## src/rtl/sdm.sv

```systemverilog
`default_nettype none
// ============================================================================
//  Module      : sdm
//  Description : Fractional sigma-delta modulator producing a 2-bit output
//                whose long-term mean equals I + F/64 of the 8-bit target
//                s_os. Selectable 1st-order or 2nd-order (MASH 1-1) noise
//                shaping, with an optional thermometer-coded copy of the
//                output.
//  Revision    : 1.0 - initial release
// ============================================================================
module sdm (
   input  logic       nsh_clk,
   input  logic       csr_flb_sdm_en,
   input  logic [7:0] s_os,
   input  logic       csr_flb_sdm_order,
   input  logic       csr_flb_sdm_thrm_en,
   output logic [1:0] os_bin,
   output logic [2:0] os_thrm
);

   localparam logic [2:0] THRM_0 = 3'b000;
   localparam logic [2:0] THRM_1 = 3'b001;
   localparam logic [2:0] THRM_2 = 3'b011;
   localparam logic [2:0] THRM_3 = 3'b111;

   // Integer and fractional parts of the target
   logic [1:0] int_part;
   logic [5:0] frac_part;

   // Accumulator state
   logic [5:0] acc1_q, acc1_d;
   logic [5:0] acc2_q, acc2_d;
   logic       c2_d_q, c2_d_d;

   // Output registers
   logic [1:0] os_bin_q, os_bin_d;
   logic [2:0] os_thrm_q, os_thrm_d;

   // Datapath intermediates
   logic [6:0] sum1;
   logic [6:0] sum2;
   logic       c1;
   logic       c2;
   logic [3:0] y_raw;

   assign int_part  = s_os[7:6];
   assign frac_part = s_os[5:0];

   // Next-state for both modulator stages, output combination and saturation
   always_comb begin
      sum1   = {1'b0, acc1_q} + {1'b0, frac_part};
      c1     = sum1[6];
      acc1_d = sum1[5:0];

      // Stage 2 integrates the stage-1 residue; its carry is differentiated
      // (c2 - c2_d) so that its contribution has zero mean.
      sum2   = {1'b0, acc2_q} + {1'b0, acc1_d};
      acc2_d = 6'd0;
      c2_d_d = 1'b0;
      c2     = 1'b0;
      if (csr_flb_sdm_order) begin
         c2     = sum2[6];
         acc2_d = sum2[5:0];
         c2_d_d = c2;
      end

      // 4-bit two's complement holds the full range I-1 .. I+2 (-1 .. 5).
      // In 1st-order mode c2 and c2_d_q are both zero, so this reduces to I+c1.
      y_raw = {2'b00, int_part} + {3'b000, c1} + {3'b000, c2}
              - {3'b000, (csr_flb_sdm_order & c2_d_q)};

      // Negative values have bit 3 set; 4 and 5 have bit 2 set
      if (y_raw[3]) begin
         os_bin_d = 2'd0;
      end else if (y_raw[2]) begin
         os_bin_d = 2'd3;
      end else begin
         os_bin_d = y_raw[1:0];
      end

      os_thrm_d = THRM_0;
      if (csr_flb_sdm_thrm_en) begin
         case (os_bin_d)
            2'd0:    os_thrm_d = THRM_0;
            2'd1:    os_thrm_d = THRM_1;
            2'd2:    os_thrm_d = THRM_2;
            default: os_thrm_d = THRM_3;
         endcase
      end
   end

   // State and output registers; enable low clears all phase asynchronously
   always_ff @(posedge nsh_clk or negedge csr_flb_sdm_en) begin
      if (!csr_flb_sdm_en) begin
         acc1_q    <= 6'd0;
         acc2_q    <= 6'd0;
         c2_d_q    <= 1'b0;
         os_bin_q  <= 2'd0;
         os_thrm_q <= THRM_0;
      end else begin
         acc1_q    <= acc1_d;
         acc2_q    <= acc2_d;
         c2_d_q    <= c2_d_d;
         os_bin_q  <= os_bin_d;
         os_thrm_q <= os_thrm_d;
      end
   end

   assign os_bin  = os_bin_q;
   assign os_thrm = os_thrm_q;

endmodule
`default_nettype wire

```

## config.mk

```make
export PLATFORM = asap7
export DESIGN_NAME = sdm
export DESIGN_NICKNAME = d
export VERILOG_FILES = /design/src/rtl/sdm.sv
export SDC_FILE = /design/constraint.sdc
export NUM_CORES = 1
export LEC_CHECK = 0
export ABC_AREA = 1
export BUFFER_PORTS_ARGS = -buffer_cell BUFx2_ASAP7_75t_R
export CAP_MARGIN = 0
export CORE_MARGIN = 1
export CORE_UTILIZATION = 56
export CORNER = WC
export CTS_CLUSTER_DIAMETER = 25
export CTS_CLUSTER_SIZE = 12
export DETAILED_ROUTE_END_ITERATION = 16
export GPL_TIMING_DRIVEN = 0
export PLACE_DENSITY_LB_ADDON = 0.08
export SYNTH_ARGS = -nofsm -noshare
export SYNTH_HDL_FRONTEND = slang
export SYNTH_SLANG_ARGS = --single-unit
```

## constraint.sdc

```tcl
# times in ps, capacitances in fF
create_clock -name nsh_clk -period 2310 [get_ports nsh_clk]
set_input_delay 693 -clock nsh_clk [delete_from_list [all_inputs] [get_ports nsh_clk]]
set_output_delay 693 -clock nsh_clk [all_outputs]
set_load 10 [all_outputs]
```

==> results of run 1 <==
==> final cells by class <==
type	count	area (um2)
buffer	1	0.0875
timing repair buffer	15	1.09
fill	186	10.3
multi-input combinational	87	10.3
clock buffer	4	0.394
inverter	42	2.00
tap	42	1.22
tie	18	0.787
sequential	18	6.82
==> per-layer routing <==
| layer | global-route usage [%] | vias to the layer above | wire length (um) |
|---|---|---|---|
| M7 | 0 | - | 0 |
| M2 | 13.6 | 623 | 101 |
| M5 | 2.09 | 0 | 10 |
| M4 | 2.01 | 12 | 19 |
| M3 | 11.6 | 44 | 129 |
| M6 | 0 | 0 | 0 |
| M1 | - | 479 | - |
==> synthesized netlist by cell type, drive strengths merged <==
cell type and number:
INV 42, NOR2 22, DFFASRHQN 18, NAND2 16, AOI21 12, OAI21 8, FA 5, XOR2 5
AND2 4, XNOR2 4, NAND3 3, AOI22 2, OA21 2, AND3 1, AO21 1, BUF 1
MAJ 1, NOR3 1, TIEHI 1
==> logic make-up (layout without fill, tap and decap cells) <==
family                   after synthesis  count (layout)  share of synthesized area, %
flip-flops                            18              18                          35.4
XOR/XNOR                               9               9                          7.49
adder cells (fa/ha/maj)                6               6                          5.98
buffers and inverters                 43              62                          10.8
AND/OR/NAND/NOR                       47              47                          25.0
other                                  1              18                         0.227
AO/OA/AOI/OAI                         25              25                          15.1
==> through the flow <==
| step | util (%) | setup WS, ps | power, mW |
|---|---|---|---|
| floorplan | - | 1036 | 0.0516 |
| global placement | 67.5 | 969 | 0.0551 |
| detailed placement | 67.5 | 957 | 0.0558 |
| CTS | 68.7 | 1033 | 0.0603 |
| global route | 68.7 | 1005 | 0.0625 |
| finish | 68.7 | 1039 | 0.0598 |
==> critical path, cell delays in order <==
cell and delay (ps):
BUFx2 25, INVx2 15, NOR2x2 22, FAx1 82, INVx1 35, FAx1 40
INVx1 27, FAx1 35, INVx1 27, FAx1 90, AOI21x1 39, OAI21x1 27
NAND2x1 28, NAND3x1 25, AOI21x1 20, NOR2x1 22, AOI21x1 29, AOI21x1 24
==> report_power, final <==
part	total, mW	switching (mW)	internal, mW
registers	0.0140	0.00222	0.0118
logic	0.0415	0.0250	0.0163
clock network	0.00435	0.00216	0.00218
==> flip-flops by register name (all words and copies together), names as in the netlist <==
signal / count
acc1_q: 6
acc2_q: 6
os_thrm: 3
os_bin: 2
c2_d_q: 1
==> path summary, 6_finish.rpt <==
path | cells past startpoint | slack [ps] | endpoint | start
hold reg to reg | 2 | 106 | acc2_q[0] | acc2_q[0]
setup reg to reg | 16 | 1579 | os_thrm[0] | acc1_q[0]
max in group asynchronous | 1 | 1642 | acc2_q[5] | csr_flb_sdm_en
hold / removal | 2 | 106 | acc2_q[0] | acc2_q[0]
setup / recovery | 18 | 1039 | os_thrm[0] | s_os[0]
min in group asynchronous | 1 | 632 | acc1_q[3] | csr_flb_sdm_en
==> layout by cell type, fill, tap and decap left out <==
master        n
NAND2x1      12
NAND2x2       4
AND3x1        1
XOR2x2        5
MAJx2         1
NOR3x1        1
OAI21x1       8
BUFx3         1
DFFASRHQNx1  18
NOR2x1       19
AO21x1        1
AOI21x1      12
INVx2         7
BUFx8         1
OA21x2        2
FAx1          5
INVx3         2
NAND3x1       3
AND2x2        4
INVx1        33
BUFx2        18
NOR2x2        3
AOI22x1       2
XNOR2x2       4
TIEHIx1      18
==> impl_metrics.py, run 1 <==
metrics = {
    "finish": {
        "drive_gt1_share_pct": 28.1,
        "finalNonFillerCells": 227,
        "area_delta_synth_final_pct": 17.9,
        "n_antenna_cell": 0,
        "finish.instance_area_um2": 22.7,
        "nNetsFinal": 203,
    },
    "floorplanning": {
        "die_h_um": 7.87,
        "core_area_um2": 33.1,
        "start_util_pct": 58.3,
        "dieWidth_um": 7.87,
        "num_rows": 21,
        "io_pins": 17,
        "dieArea_um2": 61.9,
    },
    "grt": {
        "grt_use_total_pct": 5.96,
        "grt_start_max_net_pins": 19,
        "first_global_vias": 1150,
        "grt_overflow": 0,
        "grt_pass1_wl_um": 473,
    },
    "hold_path": {
        "min_path_type": "reg -> reg",
    },
    "cts": {
        "cts_tree": "built",
        "clk_pin_slew_ps": 46,
        "hold_buffers": 0,
        "clkLatencyLatePin_ps": 66,
        "cts_resized": 0,
        "numCtsBuffers": 3,
        "cts_buffer_depth": 2,
        "cts-root-buf": "BUFx2",
        "postCtsSetupBuffers": 0,
        "clock_sinks": 18,
        "h-tree-depth": 1,
    },
    "timing": {
        "tns_ps": 0,
        "setup_violations": 0,
        "worst_slew_pin_slew_ps": 172,
        "final.min_clock_period_ps": 1271,
        "slew_headroom_pct": 46.4,
        "finalHoldViolCount": 0,
        "drv_slew": 0,
        "fmax_mhz": 787,
        "holdWs_ps": 106,
        "fin_skew_ps": 5.25,
        "final.period_utilization_pct": 55.0,
        "rsz0062_at_grt": "false",
    },
    "setup_path": {
        "critPathLaunchType": "input port",
        "cp_data_required_time_ps": 2348,
        "arrival_ps": 1308,
        "worstSetupEndpointType": "register",
        "worst-path-max-fanout": 4,
        "worstSetupPathType": "in -> reg",
    },
    "logic_synthesis": {
        "synth_largest_area_cell": "DFFASRHQNx1",
        "synth_seq_cells": 18,
        "synth.top_cell.area_share_pct": 35.4,
        "yosysSeqAreaShare_pct": 35.4,
        "syn-cell-area_um2": 19.3,
        "yosys.cell_types.count": 23,
        "synth.area.top_cells": "DFFASRHQNx1, NOR2x1, INVx1, AOI21x1, NAND2x1",
        "synthCells": 149,
        "syn_area_per_cell_um2": 0.129,
        "ys_warn_count": 1,
    },
    "power_and_ir_drop": {
        "vdd_drop_max_mv": 1.70,
        "power.density_mw_per_mm2": 2630,
        "leakage_nw": 183,
    },
    "detailed_routing": {
        "ant_nets": 0,
        "totalWireLength_um": 260,
        "viasPerCell": 5.10,
        "drc": 0,
        "wl_per_cell_um": 1.15,
        "vias": 1158,
        "drtIter0Drc": 11,
        "drt-pass1-iter-count": 2,
    },
    "flow_run": {
        "max_cap_violations": 0,
    },
    "placement": {
        "place_congestion": 0.480,
        "dp.final_hpwl_um": 225,
        "placed_cell_area_um2": 22.3,
        "place_inst": 223,
        "io_buffer_count": 15,
    },
    "run_status": {
        "status": "completed",
    },
}
Power figures use the tool's default switching activity.
==> inputs of run 2 (changes only) <==
CORE_UTILIZATION = 52   (was 56)
clock period = 1097 ps   (was 2310 ps; I/O delays follow)
==> run 2 against run 1 <==
  * Sequential power increased by 110%
  * Die area increased by 5.7%
  * First-iteration DRC count decreased by 45%
  * Critical path depth unchanged
  * Cell count increased by 0.88%
  * Clock skew about the same
  * Sequential share of layout area decreased by 0.077 points
  * Wire length increased by 5.4%
  * Global-route usage decreased by 0.17 points
  * Combinational power increased by 110%
  * Critical endpoint unchanged
  * Largest power group unchanged
==> impl_metrics.py, run 2 (same netlist as run 1, synthesis figures left out) <==
metrics = {
    "finish": {
        "n_antenna_cell": 0,
        "area_delta_synth_final_pct": 18.2,
        "fillers": 224,
        "mostFrequentLayoutCells": "INVx1, NOR2x1, DFFASRHQNx1, TIEHIx1, BUFx2",
        "final_common_cell": "INVx1",
        "nNetsFinal": 203,
        "postLayoutCoreUtil_pct": 63.4,
        "drive_gt1_share_pct": 28.1,
    },
    "floorplanning": {
        "die_h_um": 8.09,
        "start_util_pct": 53.7,
        "num_rows": 22,
        "dieWidth_um": 8.09,
        "dieArea_um2": 65.4,
        "core_area_um2": 35.9,
        "io_pins": 17,
    },
    "timing": {
        "fmax_mhz": 1100,
        "setup_violations": 0,
        "worst_slew_pin_slew_ps": 174,
        "rsz0062_at_grt": "false",
        "final.min_clock_period_ps": 910,
        "tns_ps": 0,
        "fin_skew_ps": 5.23,
        "final.period_utilization_pct": 82.9,
        "drv_slew": 0,
        "finalHoldViolCount": 0,
        "slew_headroom_pct": 45.5,
    },
    "detailed_routing": {
        "drt-pass1-iter-count": 2,
        "drtIter0Drc": 6,
        "wl_per_cell_um": 1.20,
        "ant_nets": 0,
        "drc": 0,
        "viasPerCell": 5.08,
        "vias": 1163,
        "totalWireLength_um": 274,
    },
    "cts": {
        "cts_tree": "built",
        "cts-root-buf": "BUFx2",
        "clock_sinks": 18,
        "h-tree-depth": 1,
        "postCtsSetupBuffers": 0,
        "cts_buffer_depth": 2,
        "numCtsBuffers": 3,
        "clk_pin_slew_ps": 47,
        "hold_buffers": 0,
        "clkLatencyLatePin_ps": 66,
        "cts_resized": 0,
    },
    "run_status": {
        "status": "completed",
    },
    "setup_path": {
        "critPathBufInv": 5,
        "cp_slowest_cell": "FAx1",
        "critPathLaunchType": "input port",
        "critPathTopFamily": "adder cells",
        "critical-path-max-stage-delay_ps": 91,
        "crit_path_cell_trace": "BUFx2, INVx2, NOR2x2, FAx1, INVx1, FAx1, INVx1, FAx1, INVx1, FAx1, AOI21x1, OAI21x1, NAND2x1, NAND3x1, AOI21x1, NOR2x1, AOI21x1, AOI21x1",
        "arrival_ps": 947,
        "worstSetupEndpointType": "register",
        "cp_data_required_time_ps": 1134,
        "worst-path-max-fanout": 4,
        "worstSetupPathType": "in -> reg",
    },
    "grt": {
        "grt_overflow": 0,
        "first_global_vias": 1244,
        "grt_start_max_net_pins": 19,
        "grt_use_total_pct": 5.79,
        "grt_pass1_wl_um": 490,
    },
    "hold_path": {
        "min_path_type": "reg -> reg",
    },
    "placement": {
        "io_buffer_count": 15,
        "dp.final_hpwl_um": 237,
        "place_congestion": 0.507,
    },
    "power_and_ir_drop": {
        "power.density_mw_per_mm2": 5540,
        "leakage_nw": 183,
        "vdd_drop_max_mv": 1.60,
    },
    "flow_run": {
        "max_cap_violations": 0,
    },
}
==> run 2: cell counts in the layout (fill, tap and decap cells not counted) <==
Identical to the previous run, type by type.
==> run 2: power breakdown <==
group / switching [mW] / leakage, nW / internal (mW)
logic: 0.0532 / 135 / 0.0343
clock network: 0.00459 / 6.13 / 0.00459
registers: 0.00462 / 41.9 / 0.0248
total: 0.0624 / 183 / 0.0637
==> run 2: layout make-up <==
cell class | count | area, um2 | share of cell area (%)
plain buffers | 1 | 0.0875 | 0.384
clock buffers | 4 | 0.394 | 1.73
inverters | 42 | 2.00 | 8.77
multi-input cells | 87 | 10.3 | 45.3
flip-flops and latches | 18 | 6.82 | 29.9
well taps | 44 | 1.28 | 5.63
tie cells | 18 | 0.787 | 3.45
repair buffers | 15 | 1.09 | 4.80
==> run 2: per-stage QoR <==
step / setup WS [ps] / cells / instance area, um2 / total power [mW] / hold WS (ps)
after global routing: 160 / 229 / 22.8 / 0.132 / 109
after detailed placement: 108 / 225 / 22.4 / 0.118 / 108
final: 187 / 229 / 22.8 / 0.126 / 107
after global placement: 118 / 225 / 22.4 / 0.116 / 105
after floorplan: 187 / 166 / 20.0 / 0.108 / 102
after CTS: 185 / 229 / 22.8 / 0.127 / 108
==> run 2: path summary, 6_finish.rpt <==
| check | depth (start not counted) | slack (ps) | from | endpoint |
|---|---|---|---|---|
| max in group asynchronous | 1 | 796 | csr_flb_sdm_en | acc2_q[3] |
| min reg2reg | 2 | 107 | acc2_q[0] | acc2_q[0] |
| min in group asynchronous | 1 | 268 | csr_flb_sdm_en | acc1_q[0] |
| max | 18 | 187 | s_os[0] | os_thrm[0] |
| min | 2 | 107 | acc2_q[0] | acc2_q[0] |
| max reg2reg | 16 | 368 | acc1_q[0] | os_thrm[0] |
==> run 2: metal layers <==
| layer | vias to the layer above | share of wire (%) | wire length (um) | global-route usage, % |
|---|---|---|---|---|
| M7 | - | 0 | 0 | 0 |
| M6 | 0 | 0 | 0 | 0 |
| M5 | 0 | 4.7 | 13 | 2.62 |
| M4 | 15 | 5.8 | 16 | 1.75 |
| M3 | 36 | 53 | 146 | 12.6 |
| M2 | 633 | 35 | 97 | 11.1 |
| M1 | 479 | - | - | - |
==> run 2: worst min-delay path, cell delays in order, from the launching register on <==
cell	delay [ps]
DFFASRHQNx1	96
NAND2x1	17
AND3x1	24
==> inputs of run 3 (changes only) <==
clock period = 830 ps   (was 1097 ps; I/O delays follow)
==> run 3 against run 2 <==
  * Sequential cell count stayed put
  * Clock skew down 0.090 ps
  * Utilization is 0.41 points higher
  * Register-to-register slack worse by 240 ps
  * Largest power group unchanged
  * Cell area is 0.64% higher
  * Setup slack worse by 160 ps
==> impl_metrics.py, run 3 (same netlist as run 1, synthesis figures left out) <==
metrics = {
    "run_status": {
        "status": "completed",
    },
    "detailed_routing": {
        "viasPerCell": 5.06,
        "drt-pass1-iter-count": 2,
        "drc": 0,
        "drtIter0Drc": 11,
        "wl_per_cell_um": 1.19,
        "wl_m3_um": 146,
        "totalWireLength_um": 274,
        "wl_m2_um": 97,
        "vias": 1169,
        "ant_nets": 0,
        "wl_m4_um": 16,
    },
    "power_and_ir_drop": {
        "p_sw_share_pct": 49.2,
        "leakage_nw": 185,
        "internal_power_mw": 0.0854,
        "power_mw": 0.168,
        "vdd_drop_max_mv": 2.10,
        "p_clk_share_pct": 7.2,
        "p_seq_share_pct": 23.1,
        "power_frac_comb_pct": 69.7,
        "switchingPower_mw": 0.0828,
        "power.density_mw_per_mm2": 7340,
    },
    "finish": {
        "drive_gt1_share_pct": 28.9,
        "postLayoutCoreUtil_pct": 63.8,
        "n_antenna_cell": 0,
        "fillers": 224,
        "mostFrequentLayoutCells": "INVx1, BUFx2, NOR2x1",
        "nNetsFinal": 205,
        "area_delta_synth_final_pct": 19.0,
        "finalNonFillerCells": 231,
        "finish.instance_area_um2": 22.9,
        "final_common_cell": "INVx1",
    },
    "flow_run": {
        "max_cap_violations": 0,
    },
    "setup_path": {
        "r2r_start": "acc1_q[0]",
        "worstSetupEndpointType": "register",
        "cp_data_required_time_ps": 867,
        "worstSetupPathType": "in -> reg",
        "cp-startpoint": "s_os[0]",
        "worst-path-max-fanout": 4,
        "arrival_ps": 838,
        "critPathLaunchType": "input port",
    },
    "cts": {
        "clock_sinks": 18,
        "clk_pin_slew_ps": 47,
        "hold_buffers": 0,
        "h-tree-depth": 1,
        "cts-root-buf": "BUFx2",
        "clkLatencyLatePin_ps": 66,
        "cts_tree": "built",
        "numCtsBuffers": 3,
        "cts_buffer_depth": 2,
        "cts_resized": 0,
    },
    "grt": {
        "grt_overflow": 0,
        "first_global_vias": 1245,
        "grt_use_total_pct": 5.80,
        "grt_start_max_net_pins": 19,
        "grt_pass1_wl_um": 491,
    },
    "timing": {
        "fmax_mhz": 1250,
        "rsz0062_at_grt": "false",
        "final.min_clock_period_ps": 801,
        "setup_violations": 0,
        "fin_skew_ps": 5.14,
        "tns_ps": 0,
        "drv_slew": 0,
        "worst_slew_pin_slew_ps": 148,
        "final.period_utilization_pct": 96.5,
        "finalHoldViolCount": 0,
        "slew_headroom_pct": 53.9,
    },
    "floorplanning": {
        "core_area_um2": 35.9,
        "die_h_um": 8.09,
        "io_pins": 17,
        "start_util_pct": 53.7,
        "dieArea_um2": 65.4,
        "dieWidth_um": 8.09,
        "num_rows": 22,
    },
    "placement": {
        "place_inst": 225,
        "io_buffer_count": 15,
        "placed_cell_area_um2": 22.4,
        "dp.final_hpwl_um": 237,
        "place_congestion": 0.507,
    },
    "hold_path": {
        "hp-start": "acc2_q[0]",
        "min_path_type": "reg -> reg",
    },
}
[run 3: cell types whose count changed in the layout (fill, tap and decap cells not counted), sizes merged]
| cell | previous run | this run |
|---|---|---|
| BUF | 20 | 22 |
[run 3: worst paths after layout]
path	endpoint	depth (start not counted)	slack (ps)
max in group asynchronous	acc2_q[5]	1	609
hold / removal	acc2_q[0]	2	107
min in group asynchronous	acc1_q[0]	1	188
hold reg to reg	acc2_q[0]	2	107
setup reg to reg	os_thrm[0]	16	130
setup / recovery	os_thrm[0]	18	29
[run 3: layout make-up]
type	instances	area [um2]	share of cell area, %
multi-input cells	87	10.3	45.0
inverters	42	2.00	8.71
tie cells	18	0.787	3.43
repair buffers	17	1.24	5.40
plain buffers	1	0.0875	0.381
clock buffers	4	0.394	1.72
flip-flops and latches	18	6.82	29.8
well taps	44	1.28	5.59
[run 3: routing by layer]
metal	vias to the layer above	global-route usage, %	share of wire (%)
M4	15	1.75	5.8
M2	635	11.2	35
M7	-	0	0
M1	483	-	-
M5	0	2.62	4.7
M6	0	0	0
M3	36	12.6	53
[run 3: critical path: stages]
cell     delay [ps]
BUFx2            25
INVx2            15
NOR2x2           23
FAx1             68
INVx1            35
FAx1             41
INVx1            27
FAx1             33
INVx1            26
FAx1             79
AOI21x1          39
OAI21x1          26
NAND2x1          27
NAND3x1          26
AOI21x1          20
NOR2x1           20
AOI21x1          30
AOI21x1          25
[run 3: power by group through the flow]
stage / sequential (mW) / clock [mW] / combinational (mW)
after floorplan: 0.0391 / 0 / 0.104
after global placement: 0.0393 / 0 / 0.114
after detailed placement: 0.0396 / 0 / 0.116
after CTS: 0.0390 / 0.0125 / 0.118
after global routing: 0.0395 / 0.0131 / 0.123
final: 0.0389 / 0.0121 / 0.117
[run 3: per-stage QoR]
step	hold slack [ps]	setup WS, ps
6_report	107	29.3
5_1_grt	109	1.58
4_1_cts	108	10.2
3_5_place_dp	108	-78.4
3_3_place_gp	105	-68.6
2_1_floorplan	102	0.0525
[run 3: what timing repair did]
action                     4_1_cts  5_1_grt
setup buffers                    1        1
setup endpoints to repair        1        3
pin swaps                        1        2
gates cloned                     0        0
